===== src/rtl/hazard_pkg.sv =====
// Shared opcode constants, forward-select encoding and sequencer state for the
// ID-stage hazard sequencer.
package hazard_pkg;

    localparam int unsigned OP_ADD  = 0;
    localparam int unsigned OP_SUB  = 1;
    localparam int unsigned OP_AND  = 2;
    localparam int unsigned OP_OR   = 3;
    localparam int unsigned OP_LW   = 6;
    localparam int unsigned OP_SW   = 7;
    localparam int unsigned OP_LDW  = 8;
    localparam int unsigned OP_SDW  = 9;
    // Opcodes 0..13 read rs as operand A.
    localparam int unsigned OP_A_LAST = 13;
    // Opcodes 0..3 are R-type and read rt as operand B.
    localparam int unsigned OP_R_LAST = 3;

    typedef enum logic [1:0] {
        FWD_RF  = 2'd0,
        FWD_EX  = 2'd1,
        FWD_MEM = 2'd2,
        FWD_WB  = 2'd3
    } fwd_sel_t;

    typedef enum logic {
        ST_RUN = 1'b0,
        ST_DW2 = 1'b1
    } state_t;

endpackage


===== src/rtl/fwd_select.sv =====
// Priority forwarding comparator for one operand source: EX beats MEM beats WB.
module fwd_select
    import hazard_pkg::*;
#(
    parameter int unsigned REG_W = 4
) (
    input  logic [REG_W-1:0] idx_i,
    input  logic             used_i,
    input  logic             regwr_ex_i,
    input  logic [REG_W-1:0] rd_ex_i,
    input  logic             regwr_mem_i,
    input  logic [REG_W-1:0] rd_mem_i,
    input  logic             regwr_wb_i,
    input  logic [REG_W-1:0] rd_wb_i,
    output fwd_sel_t         sel_o
);

    always_comb begin
        sel_o = FWD_RF;
        if (used_i) begin
            if (regwr_ex_i && (rd_ex_i == idx_i)) begin
                sel_o = FWD_EX;
            end else if (regwr_mem_i && (rd_mem_i == idx_i)) begin
                sel_o = FWD_MEM;
            end else if (regwr_wb_i && (rd_wb_i == idx_i)) begin
                sel_o = FWD_WB;
            end
        end
    end

endmodule


===== src/rtl/hazard_sequencer.sv =====
// ID-stage hazard unit: operand forwarding, load-use bubbles, two-round LDW/SDW
// sequencing and odd-Rd exceptions with a saturating exception counter.
module hazard_sequencer
    import hazard_pkg::*;
#(
    parameter int unsigned REG_W     = 4,
    parameter int unsigned OPC_W     = 6,
    parameter int unsigned EXC_CNT_W = 8
) (
    input  logic                 clk,
    input  logic                 rst_n,
    input  logic [OPC_W-1:0]     opcode_id,
    input  logic [REG_W-1:0]     rs_id,
    input  logic [REG_W-1:0]     rt_id,
    input  logic [REG_W-1:0]     rd_id,
    input  logic                 regwr_ex,
    input  logic                 memrd_ex,
    input  logic [REG_W-1:0]     rd_ex,
    input  logic                 regwr_mem,
    input  logic [REG_W-1:0]     rd_mem,
    input  logic                 regwr_wb,
    input  logic [REG_W-1:0]     rd_wb,
    output logic                 stall,
    output logic [1:0]           forward_a,
    output logic [1:0]           forward_b,
    output logic                 exception,
    output logic                 pc_en,
    output logic                 ifid_en,
    output logic [EXC_CNT_W-1:0] exc_cnt
);

    state_t               state_q, state_d;
    logic [EXC_CNT_W-1:0] exc_cnt_q, exc_cnt_d;

    logic             is_ldw, is_sdw, dw_op, odd_rd_exc;
    logic             use_a, use_b;
    logic [REG_W-1:0] src_b;
    logic             load_use;
    fwd_sel_t         fwd_a, fwd_b;

    logic stall_raw, exc_raw, pc_en_raw, ifid_en_raw, exc_inc;

    assign is_ldw     = (opcode_id == OPC_W'(OP_LDW));
    assign is_sdw     = (opcode_id == OPC_W'(OP_SDW));
    assign dw_op      = is_ldw | is_sdw;
    assign odd_rd_exc = dw_op & rd_id[0];
    assign use_a      = (opcode_id <= OPC_W'(OP_A_LAST));

    // SDW stores rd in round 1 and rd+1 (wrapping) in round 2.
    always_comb begin
        use_b = 1'b0;
        src_b = rt_id;
        if (opcode_id <= OPC_W'(OP_R_LAST)) begin
            use_b = 1'b1;
        end else if (opcode_id == OPC_W'(OP_SW)) begin
            use_b = 1'b1;
            src_b = rd_id;
        end else if (is_sdw) begin
            use_b = 1'b1;
            src_b = (state_q == ST_DW2) ? rd_id + REG_W'(1) : rd_id;
        end
    end

    fwd_select #(
        .REG_W (REG_W)
    ) u_fwd_a (
        .idx_i       (rs_id),
        .used_i      (use_a),
        .regwr_ex_i  (regwr_ex),
        .rd_ex_i     (rd_ex),
        .regwr_mem_i (regwr_mem),
        .rd_mem_i    (rd_mem),
        .regwr_wb_i  (regwr_wb),
        .rd_wb_i     (rd_wb),
        .sel_o       (fwd_a)
    );

    fwd_select #(
        .REG_W (REG_W)
    ) u_fwd_b (
        .idx_i       (src_b),
        .used_i      (use_b),
        .regwr_ex_i  (regwr_ex),
        .rd_ex_i     (rd_ex),
        .regwr_mem_i (regwr_mem),
        .rd_mem_i    (rd_mem),
        .regwr_wb_i  (regwr_wb),
        .rd_wb_i     (rd_wb),
        .sel_o       (fwd_b)
    );

    assign load_use = memrd_ex & regwr_ex &
                      ((use_a & (rd_ex == rs_id)) | (use_b & (rd_ex == src_b)));

    always_comb begin
        state_d     = state_q;
        stall_raw   = 1'b0;
        exc_raw     = 1'b0;
        pc_en_raw   = 1'b1;
        ifid_en_raw = 1'b1;
        exc_inc     = 1'b0;
        unique case (state_q)
            ST_RUN: begin
                if (odd_rd_exc) begin
                    exc_raw = 1'b1;
                    exc_inc = 1'b1;
                end else if (load_use) begin
                    stall_raw   = 1'b1;
                    pc_en_raw   = 1'b0;
                    ifid_en_raw = 1'b0;
                end else if (dw_op) begin
                    stall_raw   = 1'b1;
                    pc_en_raw   = 1'b0;
                    ifid_en_raw = 1'b0;
                    state_d     = ST_DW2;
                end
            end
            ST_DW2: begin
                // Round 1 already validated Rd, so no exception check here.
                if (load_use) begin
                    stall_raw   = 1'b1;
                    pc_en_raw   = 1'b0;
                    ifid_en_raw = 1'b0;
                end else begin
                    state_d = ST_RUN;
                end
            end
            default: state_d = ST_RUN;
        endcase
    end

    assign exc_cnt_d = (exc_inc && (exc_cnt_q != '1)) ? exc_cnt_q + EXC_CNT_W'(1) : exc_cnt_q;

    always_ff @(posedge clk or negedge rst_n) begin
        if (!rst_n) begin
            state_q   <= ST_RUN;
            exc_cnt_q <= '0;
        end else begin
            state_q   <= state_d;
            exc_cnt_q <= exc_cnt_d;
        end
    end

    // All outputs are forced low while reset is held.
    assign stall     = rst_n & stall_raw;
    assign exception = rst_n & exc_raw;
    assign pc_en     = rst_n & pc_en_raw;
    assign ifid_en   = rst_n & ifid_en_raw;
    assign forward_a = rst_n ? fwd_a : FWD_RF;
    assign forward_b = rst_n ? fwd_b : FWD_RF;
    assign exc_cnt   = rst_n ? exc_cnt_q : '0;

endmodule

===== config.mk =====
export PLATFORM = ihp-sg13g2
export DESIGN_NAME = hazard_sequencer
export DESIGN_NICKNAME = d
export VERILOG_FILES = /design/src/rtl/hazard_pkg.sv /design/src/rtl/fwd_select.sv /design/src/rtl/hazard_sequencer.sv
export SDC_FILE = /design/constraint.sdc
export NUM_CORES = 1
export LEC_CHECK = 0
export ABC_AREA = 1
export BUFFER_PORTS_ARGS = -buffer_cell sg13g2_buf_2
export CAP_MARGIN = 20
export CORE_MARGIN = 20
export CORE_UTILIZATION = 45
export CTS_CLUSTER_DIAMETER = 60
export DETAILED_ROUTE_END_ITERATION = 7
export MAX_ROUTING_LAYER = Metal4
export PLACE_DENSITY_LB_ADDON = 0.1
export RECOVER_POWER = 50
export SLEW_MARGIN = 20
export SYNTH_ARGS = -nofsm -noshare
export SYNTH_HDL_FRONTEND = slang
export SYNTH_SLANG_ARGS = --single-unit

===== constraint.sdc =====
create_clock -name clk -period 1.81 [get_ports clk]
set_clock_uncertainty 0.15 [all_clocks]
set_input_delay 0.2715 -clock clk [delete_from_list [all_inputs] [get_ports clk]]
set_output_delay 0.2715 -clock clk [all_outputs]
set_load 0.02 [all_outputs]

# [After elaboration in Yosys (flattened, before gate mapping)]
# Cells that the tools add are included.
# W data, S select, Z words.
[op_classes] addsub=2 n_mux=33 reduce_logical=7 order_cmp=2 bitwise_logic=11 n_eq_ne=10
[op_table] cell="$eq A4 B4 Y1" count=6
[op_table] cell="$mux W2" count=10
[op_table] cell="$mux W4" count=4
[op_table] cell="$mux W1" count=15
[op_table] cell="$eq A6 B4 Y1 const B" count=2
[op_table] cell="$add A8 B1 Y8 const B" count=1
[op_table] cell="$and A1 B1 Y1" count=8
[op_table] cell="$mux W8" count=1
[op_table] cell="$ne A8 B8 Y1 const B" count=1
[op_table] cell="$logic_and A1 B1 Y1" count=7
[op_table] cell="$eq A6 B3 Y1 const B" count=1
[op_table] cell="$le A6 B2 Y1 const B" count=1
[op_table] cell="$le A6 B4 Y1 const B" count=1
[op_table] cell="$pmux W1 S2" count=3
[op_table] cell="$add A4 B1 Y4 const B" count=1
[op_table] cell="$or A1 B1 Y1" count=2
[op_table] cell="$not A1 Y1" count=1
[totals] input_bits=36 out_inout_bits=16 reg_bits=9

# [Logic depth before layout (Yosys ltp)]
[depth] word_depth=13 ltp_mapped=17

# [Modules after synthesis]
# Synthesis repeated with hierarchy kept, for this count alone.
[unflattened] hier_cells=237 hier_area_um2=2395.0
[modules_own_cells] module="hazard_sequencer" area_each_um2=1636.6 seq_area_each_um2=440.9 instances=1 cells_per_inst=157
[modules_own_cells] module="fwd_select" area_each_um2=379.2 seq_area_each_um2=0.0 instances=2 cells_per_inst=40

# [Least setup slack after synthesis]
# Ideal clock, no wire load.
[synth_path] path_kind="input-to-output" start="input port opcode_id[4]" end="output port pc_en" t_required_ns=1.388 setup_slack_ns=-0.078 arrival_time_ns=1.467 n_path_buf=1 path_stages=16 cell_sequence="nor2_2 -> nand2_1 -> inv_2 -> nand2_2 -> nand2_1 -> nand3_1 -> nand2_2 -> nand2_2 -> nand2_2 -> nor2_2 -> nand3_1 -> nand2_1 -> nand2_2 -> nand2_2 -> a21oi_1 -> buf_1"
[synth_via] elab_chain_len=12 word_cells_on_any_way=24
[synth_lines] item="start, declared" line="hazard_sequencer.sv:12" source="input logic [OPC_W-1:0] opcode_id,"
[synth_lines] item="parallel branches: the longest is 10 deep, another holds $le A6 B2 Y1"
[synth_lines] item="$pmux W1 S2 (*)"
[synth_lines] item="$and A1 B1 Y1 (*)"
[synth_lines] item="end, declared" line="hazard_sequencer.sv:27" source="output logic pc_en,"
# Every way passes the cells marked *.

# [Worst setup path after layout]
[layout_path] start="input port opcode_id[4]" end="output port stall"
[layout_via] elab_chain_len=12 word_cells_on_any_way=24
[layout_lines] item="parallel branches: the longest is 10 deep, another holds $le A6 B2 Y1"
[layout_lines] item="$pmux W1 S2 (*)" line="hazard_sequencer.sv:102" source="unique case (state_q)"
[layout_lines] item="$and A1 B1 Y1 (*)" line="hazard_sequencer.sv:145" source="assign stall = rst_n & stall_raw;"
[layout_lines] item="end, declared" line="hazard_sequencer.sv:23" source="output logic stall,"
# Marked as above.

==> results_dict.tcl <==
set metrics [dict create \
    syn_area_sq_um 2130 \
    diodes 0 \
    dp_cells 274 \
    grt_max_degree 9 \
    arrival_ps 1540 \
    grt_pass1_wl_mm 8.40 \
    viasPerCell 4.93 \
    path_max_fanout 6 \
    whs_path_depth 1 \
    synth_seq_cells 9 \
    grt_pass1_vias 1465 \
    dieWidth_um 109 \
    drt_first_pass_iters 4 \
    finalSetupViolCount 5 \
    cts.sinks 9 \
    avgSynthCellArea_sq_um 10.8 \
    finalNetCount 327 \
    vias 1431 \
    required_ps 1390 \
    ys_types 25 \
    drt-initial-drc-count 50 \
    pwr_density_cell_nw_per_um2 197 \
    antenna_found_initial 0 \
    leakagePower_uw 0.0968 \
    well_tap_count 0 \
    startpoint_type "input port" \
    fp.dieH_um 109 \
    hold_class "flop to flop" \
    setup.worst_path.class "input port to output pin" \
    fp.dieArea_sq_um 11900 \
    status "complete, but fails checks" \
    worst_slew_pin_slew_ps 247 \
    worst_slack_ps -149 \
    area_growth_pct 41.7 \
    ir_drop_v 0.00304 \
    dpl_cell_area_sq_um 2800 \
    overflow 0 \
    timing.critical_path.to_type "output pin" \
    totalWireLength_mm 5.25 \
    synth_cells 197 \
    start_util_pct 48.4 \
    place_congestion 0.650 \
    final_cell_mix "buf_2 (49), buf_1 (40), nand2_1 (39)" \
    grt_util_all_layers_pct 8.53 \
    drive_gt1_share_pct 29.7 \
    final_cells 290 \
    rsz0062_at_grt "yes" \
    dpl.hpwl_mm 4.40 \
    slew_headroom_pct 90.1 \
    wl_per_cell_um 18.1 \
    portBuffers 51 \
    insertion_delay_ps 160 \
    drv_cap 0 \
    yosys_warnings 1 \
    max-clock-path-buffers 2 \
    stdcell_area_sq_um 3020 \
    cts_buffers 3 \
    reg2reg_depth 15 \
    synth_nets 233 \
    path_clk_slew_ps 50 \
    cts-root-buf "buf_2" \
    fin_crit_sh_pct 108 \
    core_sq_um 4410 \
    drv_slew 0 \
    period_needed_ps 1960 \
    io_pins 52 \
    finalHoldViolCount 0 \
    layout_commonest_cell "buf_2" \
    rows 17 \
    fanout_violations 0 \
    cts-htree-levels 1 \
    ys_seq_area_share_pct 20.7 \
    hold_buffers 0 \
    route.detailed.drc 0 \
    ant_nets 0 \
    tritoncts "done" \
    num-fill-cells 272 \
    fmax_mhz 510 \
    failed_checks "setup timing" \
]
-- cell type report --
cell class | count | area [sq um] | area share [%]
Clock buffer | 3 | 27.2 | 0.900
Clock inverter | 1 | 5.44 | 0.180
Inverter | 38 | 223 | 7.38
Multi-Input combinational cell | 148 | 1490 | 49.2
Sequential cell | 9 | 441 | 14.6
Timing Repair Buffer | 91 | 838 | 27.7
-- flip-flops by register name, summed over array words and instances, names as in the netlist --
register and cells:
exc_cnt_q 8, state_q 1
-- cell usage after synthesis --
library cell  count  share of area [%]
nor2_2            6                3.1
a21oi_2           1               0.68
dfrbpq_1          9                 21
inv_1            35                8.9
a21oi_1          13                5.5
o21ai_1           3                1.3
a21o_1            2                1.2
nor4_2            1                1.0
nand2_2          12                6.1
and3_1            1               0.60
nand3_1          20                8.5
buf_1             2               0.68
xnor2_1          10                6.8
nor2b_1           4                1.7
inv_2             2               0.68
nand2_1          40                 14
nor4_1            2                1.0
nor3_2            2                1.5
xor2_1           11                7.5
nand2b_1          4                1.7
nor3_1            1               0.43
a221oi_1          2                1.4
nand4_1           3                1.5
inv_4             1               0.51
nor2_1           10                3.4
-- routing by layer --
metal   routed length (um)  track usage (%)  up-vias
Metal3                2160             8.99       26
Metal4                  72                0        0
Metal5                   0                -        -
Metal1                   -                -      810
Metal2                3020             16.5      595
-- where the power goes --
| part | internal [uW] | switching (uW) |
|---|---|---|
| Sequential | 308 | 25.0 |
| Combinational | 88.4 | 91.6 |
| Clock | 34.7 | 46.3 |
-- worst paths after layout --
| path | startpoint | end | slack, ps |
|---|---|---|---|
| max | opcode_id[4] | stall | -150 |
| min | exc_cnt_q[4] | exc_cnt_q[4] | 140 |
| max reg2reg | state_q | state_q | 300 |
| min reg2reg | exc_cnt_q[4] | exc_cnt_q[4] | 140 |
| max in group asynchronous | rst_n | exc_cnt_q[7] | 1120 |
| min in group asynchronous | rst_n | exc_cnt_q[1] | 150 |
-- metrics by stage --
step | hold WS (ps) | setup WS (ps) | setup TNS, ps | utilization, % | total power [uW]
after floorplan | 115 | 1.32 | 0 | - | 425
after global placement | 130 | -130 | -570 | 63.5 | 503
after detailed placement | 131 | -157 | -599 | 63.5 | 505
after CTS | 147 | -127 | -555 | 66.9 | 595
after global routing | 143 | -294 | -1420 | 68.5 | 627
final | 137 | -149 | -706 | 68.5 | 594
-- worst max-delay path: stages --
cell and delay [ps]:
buf_16 60, nor2_2 90, nand2_2 70, nor3_2 170, a21oi_2 110, nand2_2 70
nand2_2 80, nand2_2 40, nand2_2 60, nor2_2 60, nand3_1 80, nand2_1 60
nand2_2 60, nand2_2 50, nand2_2 50, nor2_2 70, buf_8 90
-- logic make-up after synthesis --
logic type	after synthesis	share of synthesized area, %
simple gates	106	44.2
xor+xnor	21	14.3
compound gates	21	10.0
flops	9	20.7
buf+inv	40	10.8
-- repair_timing --
item	CTS	global route
gates resized for setup	6	9
cloned	0	0
setup endpoints to repair	5	6
setup buffers	6	6
pin swaps	3	7
Note: power is estimated with default switching activity, not from simulation.
